[config.mk]
export PLATFORM = asap7
export DESIGN_NAME = operand_fetch
export DESIGN_NICKNAME = d
export VERILOG_FILES = /design/src/rtl/operand_fetch_pkg.sv /design/src/rtl/operand_fetch_reg_file.sv /design/src/rtl/operand_fetch.sv
export SDC_FILE = /design/constraint.sdc
export NUM_CORES = 2
export LEC_CHECK = 0
export BUFFER_PORTS_ARGS = -buffer_cell BUFx2_ASAP7_75t_R
export CORE_MARGIN = 0.75
export CORE_UTILIZATION = 55
export CORNER = TC
export DETAILED_ROUTE_END_ITERATION = 10
export PLACE_DENSITY = 0.85
export SLEW_MARGIN = 10
export SYNTH_ARGS = -nofsm -noshare
export SYNTH_HDL_FRONTEND = slang
export SYNTH_SLANG_ARGS = --single-unit
[constraint.sdc]
# times in ps, capacitances in fF
create_clock -name clk -period 555 [get_ports clk]
set_input_delay 55.5 -clock clk [delete_from_list [all_inputs] [get_ports clk]]
set_output_delay 55.5 -clock clk [all_outputs]
set_load 0.5 [all_outputs]
[src/rtl/operand_fetch_pkg.sv]
// Shared definitions for the operand-fetch stage: ALU opcodes, RV32 encoding
// constants, field widths and the instruction decoder.
package operand_fetch_pkg;

    localparam int XLEN   = 32;
    localparam int NREG   = 32;
    localparam int RIDX_W = 5;

    typedef enum logic [3:0] {
        ALU_ADD     = 4'd0,
        ALU_MUL     = 4'd1,
        ALU_BNE     = 4'd2,
        ALU_ILLEGAL = 4'd15
    } alu_op_e;

    localparam logic [6:0] OPC_OP     = 7'b0110011;
    localparam logic [6:0] OPC_OP_IMM = 7'b0010011;
    localparam logic [6:0] OPC_BRANCH = 7'b1100011;

    localparam logic [2:0] F3_ADD = 3'b000;
    localparam logic [2:0] F3_BNE = 3'b001;

    localparam logic [6:0] F7_BASE   = 7'b0000000;
    localparam logic [6:0] F7_MULDIV = 7'b0000001;

    // Decoded control for one instruction; writes_rd ignores the rd==x0 case.
    typedef struct packed {
        alu_op_e op;
        logic    use_rs1;
        logic    use_rs2;
        logic    use_imm;
        logic    writes_rd;
        logic    branch;
        logic    illegal;
    } decode_t;

    function automatic decode_t decode_instr(input logic [XLEN-1:0] instr);
        decode_t d;
        d.op        = ALU_ILLEGAL;
        d.use_rs1   = 1'b0;
        d.use_rs2   = 1'b0;
        d.use_imm   = 1'b0;
        d.writes_rd = 1'b0;
        d.branch    = 1'b0;
        d.illegal   = 1'b1;
        case (instr[6:0])
            OPC_OP: begin
                if (instr[14:12] == F3_ADD && instr[31:25] == F7_BASE) begin
                    d.op = ALU_ADD;
                    d.illegal = 1'b0;
                end else if (instr[14:12] == F3_ADD && instr[31:25] == F7_MULDIV) begin
                    d.op = ALU_MUL;
                    d.illegal = 1'b0;
                end
                d.use_rs1   = !d.illegal;
                d.use_rs2   = !d.illegal;
                d.writes_rd = !d.illegal;
            end
            OPC_OP_IMM: begin
                if (instr[14:12] == F3_ADD) begin
                    d.op        = ALU_ADD;
                    d.illegal   = 1'b0;
                    d.use_rs1   = 1'b1;
                    d.use_imm   = 1'b1;
                    d.writes_rd = 1'b1;
                end
            end
            OPC_BRANCH: begin
                if (instr[14:12] == F3_BNE) begin
                    d.op      = ALU_BNE;
                    d.illegal = 1'b0;
                    d.use_rs1 = 1'b1;
                    d.use_rs2 = 1'b1;
                    d.branch  = 1'b1;
                end
            end
            default: ;
        endcase
        return d;
    endfunction

endpackage

[src/rtl/operand_fetch_reg_file.sv]
// Architectural register file: 32x32, x0 hardwired to zero, two combinational
// read ports that forward a same-cycle writeback, one synchronous write port.
module operand_fetch_reg_file
    import operand_fetch_pkg::*;
(
    input  logic              clk,
    input  logic              rst,
    input  logic [RIDX_W-1:0] i_raddr1,
    input  logic [RIDX_W-1:0] i_raddr2,
    output logic [XLEN-1:0]   o_rdata1,
    output logic [XLEN-1:0]   o_rdata2,
    input  logic              i_wen,
    input  logic [RIDX_W-1:0] i_waddr,
    input  logic [XLEN-1:0]   i_wdata
);

    logic [XLEN-1:0] r_mem [NREG];

    // Write port; reset clears every register, writes to x0 are dropped.
    // NOTE: resetting a memory array forces it into flops instead of a RAM
    // macro; it is done here because every register must read zero after reset.
    always_ff @(posedge clk) begin
        if (rst) begin
            for (int i = 0; i < NREG; i++) r_mem[i] <= '0;
        end else if (i_wen && i_waddr != '0) begin
            r_mem[i_waddr] <= i_wdata;
        end
    end

    // Read port 1 with x0 zeroing and writeback bypass.
    always_comb begin
        o_rdata1 = r_mem[i_raddr1];
        if (i_raddr1 == '0) o_rdata1 = '0;
        else if (i_wen && i_waddr == i_raddr1) o_rdata1 = i_wdata;
    end

    // Read port 2 with x0 zeroing and writeback bypass.
    always_comb begin
        o_rdata2 = r_mem[i_raddr2];
        if (i_raddr2 == '0) o_rdata2 = '0;
        else if (i_wen && i_waddr == i_raddr2) o_rdata2 = i_wdata;
    end

endmodule

[src/rtl/operand_fetch.sv]
// Decode / operand-fetch stage: decodes ADD, ADDI, MUL, BNE, reads operands,
// stalls on busy-bit hazards and registers the ALU request for execute.
module operand_fetch
    import operand_fetch_pkg::*;
(
    input  logic              clk,
    input  logic              rst,
    input  logic              in_valid,
    output logic              in_ready,
    input  logic [XLEN-1:0]   in_instr,
    input  logic [XLEN-1:0]   in_pc,
    input  logic              flush,
    input  logic              wb_en,
    input  logic [RIDX_W-1:0] wb_addr,
    input  logic [XLEN-1:0]   wb_data,
    output logic              out_valid,
    input  logic              out_ready,
    output logic [3:0]        out_op,
    output logic [XLEN-1:0]   out_a,
    output logic [XLEN-1:0]   out_b,
    output logic [RIDX_W-1:0] out_rd,
    output logic              out_we,
    output logic              out_branch,
    output logic [XLEN-1:0]   out_target,
    output logic              out_illegal
);

    decode_t           w_dec;
    logic [RIDX_W-1:0] w_rs1, w_rs2, w_rd;
    logic [XLEN-1:0]   w_rdata1, w_rdata2, w_imm_i, w_imm_b, w_opnd_a, w_opnd_b;
    logic              w_we, w_hazard, w_in_ready, w_accept;
    logic [NREG-1:0]   w_busy_next;

    logic [NREG-1:0]   r_busy;
    logic              r_valid, r_we, r_branch, r_illegal;
    alu_op_e           r_op;
    logic [XLEN-1:0]   r_a, r_b, r_target;
    logic [RIDX_W-1:0] r_rd;

    assign w_dec   = decode_instr(in_instr);
    assign w_rd    = in_instr[11:7];
    assign w_rs1   = in_instr[19:15];
    assign w_rs2   = in_instr[24:20];
    assign w_imm_i = {{20{in_instr[31]}}, in_instr[31:20]};
    assign w_imm_b = {{19{in_instr[31]}}, in_instr[31], in_instr[7],
                      in_instr[30:25], in_instr[11:8], 1'b0};
    assign w_we    = w_dec.writes_rd && (w_rd != '0);

    operand_fetch_reg_file u_reg_file (
        .clk      (clk),
        .rst      (rst),
        .i_raddr1 (w_rs1),
        .i_raddr2 (w_rs2),
        .o_rdata1 (w_rdata1),
        .o_rdata2 (w_rdata2),
        .i_wen    (wb_en),
        .i_waddr  (wb_addr),
        .i_wdata  (wb_data)
    );

    assign w_opnd_a = w_dec.use_rs1 ? w_rdata1 : '0;
    assign w_opnd_b = w_dec.use_imm ? w_imm_i : (w_dec.use_rs2 ? w_rdata2 : '0);

    // Hazard: a used source still busy after this cycle's writeback, or WAW on rd.
    // NOTE: every always_comb output gets a default before any condition so no
    // path leaves it unassigned and no latch is inferred.
    always_comb begin
        w_hazard = 1'b0;
        if (w_dec.use_rs1 && r_busy[w_rs1] && !(wb_en && wb_addr == w_rs1)) w_hazard = 1'b1;
        if (w_dec.use_rs2 && r_busy[w_rs2] && !(wb_en && wb_addr == w_rs2)) w_hazard = 1'b1;
        if (w_we && r_busy[w_rd]) w_hazard = 1'b1;
    end

    assign w_in_ready = !rst && (!r_valid || out_ready) && !w_hazard && !flush;
    assign w_accept   = in_valid && w_in_ready;
    assign in_ready   = w_in_ready;

    // Scoreboard next state: writeback and flush clear, accept sets (set wins).
    always_comb begin
        w_busy_next = r_busy;
        if (wb_en) w_busy_next[wb_addr] = 1'b0;
        if (flush && r_valid && r_we) w_busy_next[r_rd] = 1'b0;
        if (w_accept && w_we) w_busy_next[w_rd] = 1'b1;
        w_busy_next[0] = 1'b0;
    end

    // Scoreboard register.
    // NOTE: sequential state uses non-blocking assignment so every flop samples
    // values from before the edge, independent of block ordering.
    always_ff @(posedge clk) begin
        if (rst) r_busy <= '0;
        else     r_busy <= w_busy_next;
    end

    // Output register toward execute: load on accept, drop on flush or consume.
    always_ff @(posedge clk) begin
        if (rst) begin
            r_valid   <= 1'b0;
            r_op      <= ALU_ADD;
            r_a       <= '0;
            r_b       <= '0;
            r_rd      <= '0;
            r_we      <= 1'b0;
            r_branch  <= 1'b0;
            r_target  <= '0;
            r_illegal <= 1'b0;
        end else if (w_accept) begin
            r_valid   <= 1'b1;
            r_op      <= w_dec.op;
            r_a       <= w_opnd_a;
            r_b       <= w_opnd_b;
            r_rd      <= w_dec.writes_rd ? w_rd : '0;
            r_we      <= w_we;
            r_branch  <= w_dec.branch;
            r_target  <= in_pc + w_imm_b;
            r_illegal <= w_dec.illegal;
        end else if (flush || out_ready) begin
            r_valid   <= 1'b0;
        end
    end

    assign out_valid   = r_valid;
    assign out_op      = r_op;
    assign out_a       = r_a;
    assign out_b       = r_b;
    assign out_rd      = r_rd;
    assign out_we      = r_we;
    assign out_branch  = r_branch;
    assign out_target  = r_target;
    assign out_illegal = r_illegal;

endmodule
-- Word level (Yosys, flattened, before mapping)
Memory sizes are Yosys's and may differ from the RTL's.
Cells that the tools add are included.
- register bits after elaboration: 141
- memory bits (writable): 1024
- logic and storage cells: 123
- memories: 1
- add/sub/neg operators: 1
- $lt $le $gt $ge: 8
- equality and inequality tests: 7
- mux-type cells: 52
- bitwise logic cells: 5
- reductions and logical operators: 38
- memories (name ; depth ; bits a word ; rd ports ; clocked after Yosys merged registers in ; wr ports ; line ; text):
    u_reg_file.r_mem ; 32 ; 32 ; 2 ; 0 ; 32 ; operand_fetch_reg_file.sv:17 ; logic [XLEN-1:0] r_mem [NREG];
- operator list (kind ; count):
    32-bit 2-to-1 mux ; 11
    32-bit bitwise AND ; 2
    32-bit inverter ; 2
    32-bit adder ; 1
    32-bit OR ; 1
    32-bit OR reduction ; 1
    5-bit by 6-bit less-than comparator with 1-bit output (second input constant) ; 5
    1-bit 2-to-1 mux ; 23
    1-bit logical AND ; 21
    1-bit binary-select mux with 5-bit select ; 3
    1-bit demux with 5-bit select ; 3
    5-bit by 1-bit >= comparator with 1-bit output (second input constant) ; 3
    5-bit 2-to-1 mux ; 3
    5-bit one-hot mux with 3 select lines ; 1
    5-bit == test ; 2
    5-bit logical NOT ; 2
    5-bit nonzero test ; 2
    4-bit 2-to-1 mux ; 2
    7-bit by 1-bit == test with 1-bit output (second input constant) ; 1
    7-bit by 5-bit == test with 1-bit output (second input constant) ; 1
    7-bit by 6-bit == test with 1-bit output (second input constant) ; 1
    7-bit == test (second input constant) ; 1
    1-bit logical NOT ; 7
    7-bit logical NOT ; 1
    other kinds (8) ; 11

-- Logic depth before layout (Yosys ltp)
- word-level depth: 18
- gate-level depth with buffers: 15

-- Cells and area by module
From an unflattened synthesis, not the netlist that was laid out.
- cell total of the unflattened synthesis: 8368
- area total of the unflattened synthesis: 1033.605 um2
- by module, submodules not included (module ; times used ; cells each ; area an instance (um2)):
    operand_fetch_reg_file ; 1 ; 7128 ; 882.950
    operand_fetch ; 1 ; 1240 ; 150.655

-- Worst setup path before layout
OpenSTA, ideal clock, no wires.
- kind: input-to-reg
- start: input in_instr[8]
- end: register r_target[29], in the netlist out_target[29]
- setup time: 20.0 ps
- data arrival time: 455.7 ps
- required time: 535.0 ps
- slack: 79.3 ps
- cell stages on the path: 15
- path buffers: 3
- cell sequence: BUFx2 > BUFx3 > BUFx2 > AND2x2 > FAx1 > INVx1 > OA22x2 > AO21x1 > AND2x2 > AO21x1 > AO221x1 > AO31x2 > AO32x1 > XNOR2x2 > AO21x1
- longest elaborated chain between the ends: 8
- elaborated cells between the ends (all ways): 11
- RTL lines (element ; line ; text):
    from (decl) ; operand_fetch.sv:10 ; input logic [XLEN-1:0] in_instr,
    1-bit binary-select mux with 5-bit select / 5-bit nonzero test (equally long branches) ; operand_fetch.sv:71, operand_fetch.sv:47 ;
    1-bit 2-to-1 mux (not written as such) / 1-bit logical AND (equally long branches) ; operand_fetch.sv:71, operand_fetch.sv:47 ;
    1-bit logical AND ; operand_fetch.sv:71 ; if (w_we && r_busy[w_rd]) w_hazard = 1'b1;
    1-bit 2-to-1 mux ; operand_fetch.sv:71 ;
    1-bit logical NOT ; operand_fetch.sv:74 ; assign w_in_ready = !rst && (!r_valid || out_ready) && !w_hazard && !flush;
    1-bit logical AND (2 in series) ; operand_fetch.sv:74 ;
    1-bit logical AND ; operand_fetch.sv:75 ; assign w_accept = in_valid && w_in_ready;
    to (signal assigned) ; operand_fetch.sv:115 ; r_target <= in_pc + w_imm_b;
    to (decl) ; operand_fetch.sv:37 ; logic [XLEN-1:0] r_a, r_b, r_target;
Parallel ways exist; a longest one is shown, timed or not. The select of a mux whose other input is x is not followed.
A chain may end at the register's enable or synchronous reset.

-- Worst setup path after layout
- start: input in_instr[16]
- end: register r_a[6], in the netlist out_a[6]
- longest elaborated chain between the ends: 11
- elaborated cells between the ends (all ways): 19
- RTL lines (element ; line ; text):
    1-bit binary-select mux with 5-bit select / 5-bit == test (equally long branches) ; operand_fetch.sv:69, operand_fetch_reg_file.sv:34 ;
    1-bit 2-to-1 mux (not written as such) / 1-bit logical AND (equally long branches) ; operand_fetch.sv:69, operand_fetch_reg_file.sv:34 ;
    1-bit logical AND / 1-bit logical NOT (equally long branches) ; operand_fetch.sv:69 ; if (w_dec.use_rs1 && r_busy[w_rs1] && !(wb_en && wb_addr == w_rs1)) w_hazard = 1'b1;
    1-bit logical AND ; operand_fetch.sv:69 ;
    1-bit 2-to-1 mux ; operand_fetch.sv:69 ;
    1-bit 2-to-1 mux ; operand_fetch.sv:70 ; if (w_dec.use_rs2 && r_busy[w_rs2] && !(wb_en && wb_addr == w_rs2)) w_hazard = 1'b1;
    1-bit 2-to-1 mux ; operand_fetch.sv:71 ;
    1-bit logical NOT ; operand_fetch.sv:74 ;
    1-bit logical AND (2 in series) ; operand_fetch.sv:74 ;
    1-bit logical AND ; operand_fetch.sv:75 ;
    to (signal assigned) ; operand_fetch.sv:110 ; r_a <= w_opnd_a;
    to (decl) ; operand_fetch.sv:37 ;
Parallel ways exist; a longest one is shown, timed or not. The select of a mux whose other input is x is not followed.

==> key figures <==
Timing
  – Crit path time final: about 520 ps
  – RSZ-0062 raised after global routing: false
  – Pins over their slew limit: 137
  – Fmax: ~1900 MHz
  – Worst relative slew slack: -0.459
  – Post-route clock period utilization: 0.942
  – Worst-margin pin slew: 467 ps
  – Clock skew: 11.4 ps
  – Final setup viols: 0
  – Hold Slack: 11.5 ps
  – Fin. Hold Viols: 0
  – Setup TNS: 0 ps

Synth
  – Yosys warns: 1
  – Synth Net Count: roughly 8500
  – Yosys cell types: 45
  – Synthesized netlist cell count: 8424
  – Sequential share of the synthesized area: 0.325
  – Syn_area_per_cell: 0.120 µm²
  – Synth Register Bits: 1130
  – Cell area after synthesis: around 1000 µm²

Power and ir drop
  – P per Cell Area: between 5000 and 6000 nW/µm²
  – LEAKAGE: approximately 1000 nW
  – Peak supply drop: between 5 and 6 mV

Route
  – First-pass iteration count of the detailed router: 5
  – DR DRC count: 0
  – WL final: 29200 µm
  – DR vias: 82600
  – Initial DRC count: 2769
  – Routed vias/inst: 9.82
  – Post-DRT Antenna Nets: 0
  – Routed len/inst: 3.47 µm

Global route
  – M2 usage: 0.371
  – Grt M4 use: 0.0705
  – Total GRT Usage: 0.170
  – M3 Usage GRT: 0.349
  – GRT busiest layer: M2
  – First-pass GRT wire length: between 40000 and 50000 µm
  – Largest net degree at the start of global routing: ~160
  – Vias in the first global route: roughly 70000
  – Global route total overflow: 0

Final layout
  – Share of layout cells above drive strength 1: 0.337
  – Fin util: 0.563
  – Non-filler cells, final: roughly 8400
  – Commonest non-fill, non-tap cell in the layout: DFFHQNx1
  – Diode count: 0
  – Final nets: 8076
  – Layout filler cell count: around 8300
  – Commonest cells after routing, fill and taps aside: DFFHQNx1 (1130), NAND2x1 (1015), OA211x2 (1010), OA21x2 (964), OAI21x1 (808)
  – Area growth from synthesis to layout: 1.71%
  – Finished Cell Area: 1030 µm²

Setup path
  – Critical path class: primary input to flip-flop
  – CP Capture Type: flip-flop
  – Crit path DAT: 607 ps
  – Critical Path Source Type: primary input
  – Max FO, Critical Path: 121
  – Worst path required time: 640 ps

CTS
  – Clock Sinks: 1130
  – CTS tree: done
  – Clock Path Buffers: 3
  – Clk slew on worst S/H paths: 18 ps
  – H-tree Lvls: 2
  – Post-CTS Setup Bufs: 0
  – Clock root cell: BUFx16f
  – Num CTS Buffers: 59
  – # resized after CTS: 0
  – Clock Latency Late Sink: 101 ps

Floorplan
  – Core ar.: approximately 1800 µm²
  – Num ports: 217
  – Initial Utilization: 0.554
  – Row Count: 158
  – Die ar.: 1970 µm²
  – Die Wd: between 40 and 50 µm
  – Die H: 44.4 µm

Placement
  – GPL Wtd Cong: 0.636
  – Placed cell count: 8285
  – Area after DPL: approximately 990 µm²
  – Detail Placement HPWL: 17300 µm
  – Port Buffer Count: 216

Status
  – Violated checks: max-slew violations
  – Outcome: complete, but fails checks

Run
  – # Max-Cap Violations: 0

Hold path
  – Hold Path Class: primary input to flip-flop
==> critical path, cell delays in order <==
cell	delay, ps
BUFx8	26
BUFx10	50
OA211x2	136
OR3x1	32
AO21x1	23
AND3x1	23
AO21x1	25
AO21x1	23
AO22x1	26
AND2x2	20
==> synth_stat cells (all sizes together) <==
cell       n  area [µm²]
XOR2      27        4.33
OA221      1       0.233
OA22       2       0.292
OAI21    808        94.2
OR4       29        2.97
OR3      509        44.5
OR2       28        2.45
BUF      929        68.2
FA         1       0.204
OA21     964        98.4
AO222      1       0.175
OAI22      1       0.146
AO22     155        20.3
AND3     225        19.8
AO31       4       0.933
AND5       1       0.117
NOR3       3       0.481
DFFHQN  1130         330
NAND2   1015        88.8
AO32     130        15.2
OA222      3       0.525
AOI211     2       0.350
AND4      19        1.94
NOR2     115        10.1
XNOR2     43        6.90
AOI21     17        1.98
AO21     268        23.4
OR5        7       0.816
OA211   1010         118
INV      791        34.6
AND2      73        6.39
AO33      11        1.60
AO221     89        13.0
AOI22      3       0.437
AOI221     2       0.408
AO211      3       0.700
MAJ        1       0.131
OA31       2       0.437
NAND3      2       0.321
==> layout make-up <==
class	count	area [µm²]	share of cell area
multi-input combinational	5574	581	0.564
sequential	1130	330	0.320
timing repair buffer	412	41.8	0.0406
inverter	791	34.9	0.0339
clock buffer	97	30.7	0.0298
tap	396	11.5	0.0112
clock inverter	10	1.18	0.00115
==> final timing paths <==
check	from	end	slack, ps	depth (start not counted)
worst max register to register	r_busy[18]	out_op[0]	55	10
worst max-delay path	in_instr[16]	out_a[6]	32	10
worst min register to register	u_reg_file.r_mem[24][31]	u_reg_file.r_mem[24][31]	67	2
worst min-delay path	in_instr[11]	r_busy[2]	12	3
==> registers in the layout, indices dropped and copies added, names as in the netlist <==
signal and flops:
u_reg_file.r_mem 992, out_a 32, out_b 32, out_target 32, r_busy 31, out_rd 5
out_op 3, out_branch 1, out_valid 1, out_we 1
==> where the power goes <==
part / switching [mW] / internal [mW] / total, mW
Combinational: 0.501 / 0.385 / 0.887
Clock: 0.875 / 1.22 / 2.10
Sequential: 0.0305 / 2.46 / 2.50
==> cells by family after synthesis <==
kind of cell,Yosys count,synth area share
flip-flops,1130,0.325
AO/OA/AOI/OAI,3476,0.386
adder cells (fa/ha/maj),2,0.000331
buffers and inverters,1720,0.102
AND/OR/NAND/NOR,2026,0.176
XOR/XNOR,70,0.0111
==> what timing repair did <==
item,in CTS,in global routing
hold endpoints to repair,16,0
hold buffers,10,0
setup endpoints to repair,0,0
==> layer usage <==
layer / vias up / routed length (µm)
M2: 43600 / 7920
M3: 9070 / 13900
M7: - / 15
M5: 55 / 1090
M1: 28700 / -
M4: 1132 / 6200
M6: 13 / 53
==> metrics by stage <==
stage               setup slack [ps]  power, mW
floorplan                       79.3       3.30
detailed placement              31.8       3.43
global route                    59.0       5.54
CTS                             76.9       5.43
finish                          32.3       5.48
global placement                33.1       3.42
Note: power is estimated with default switching activity, not from simulation.
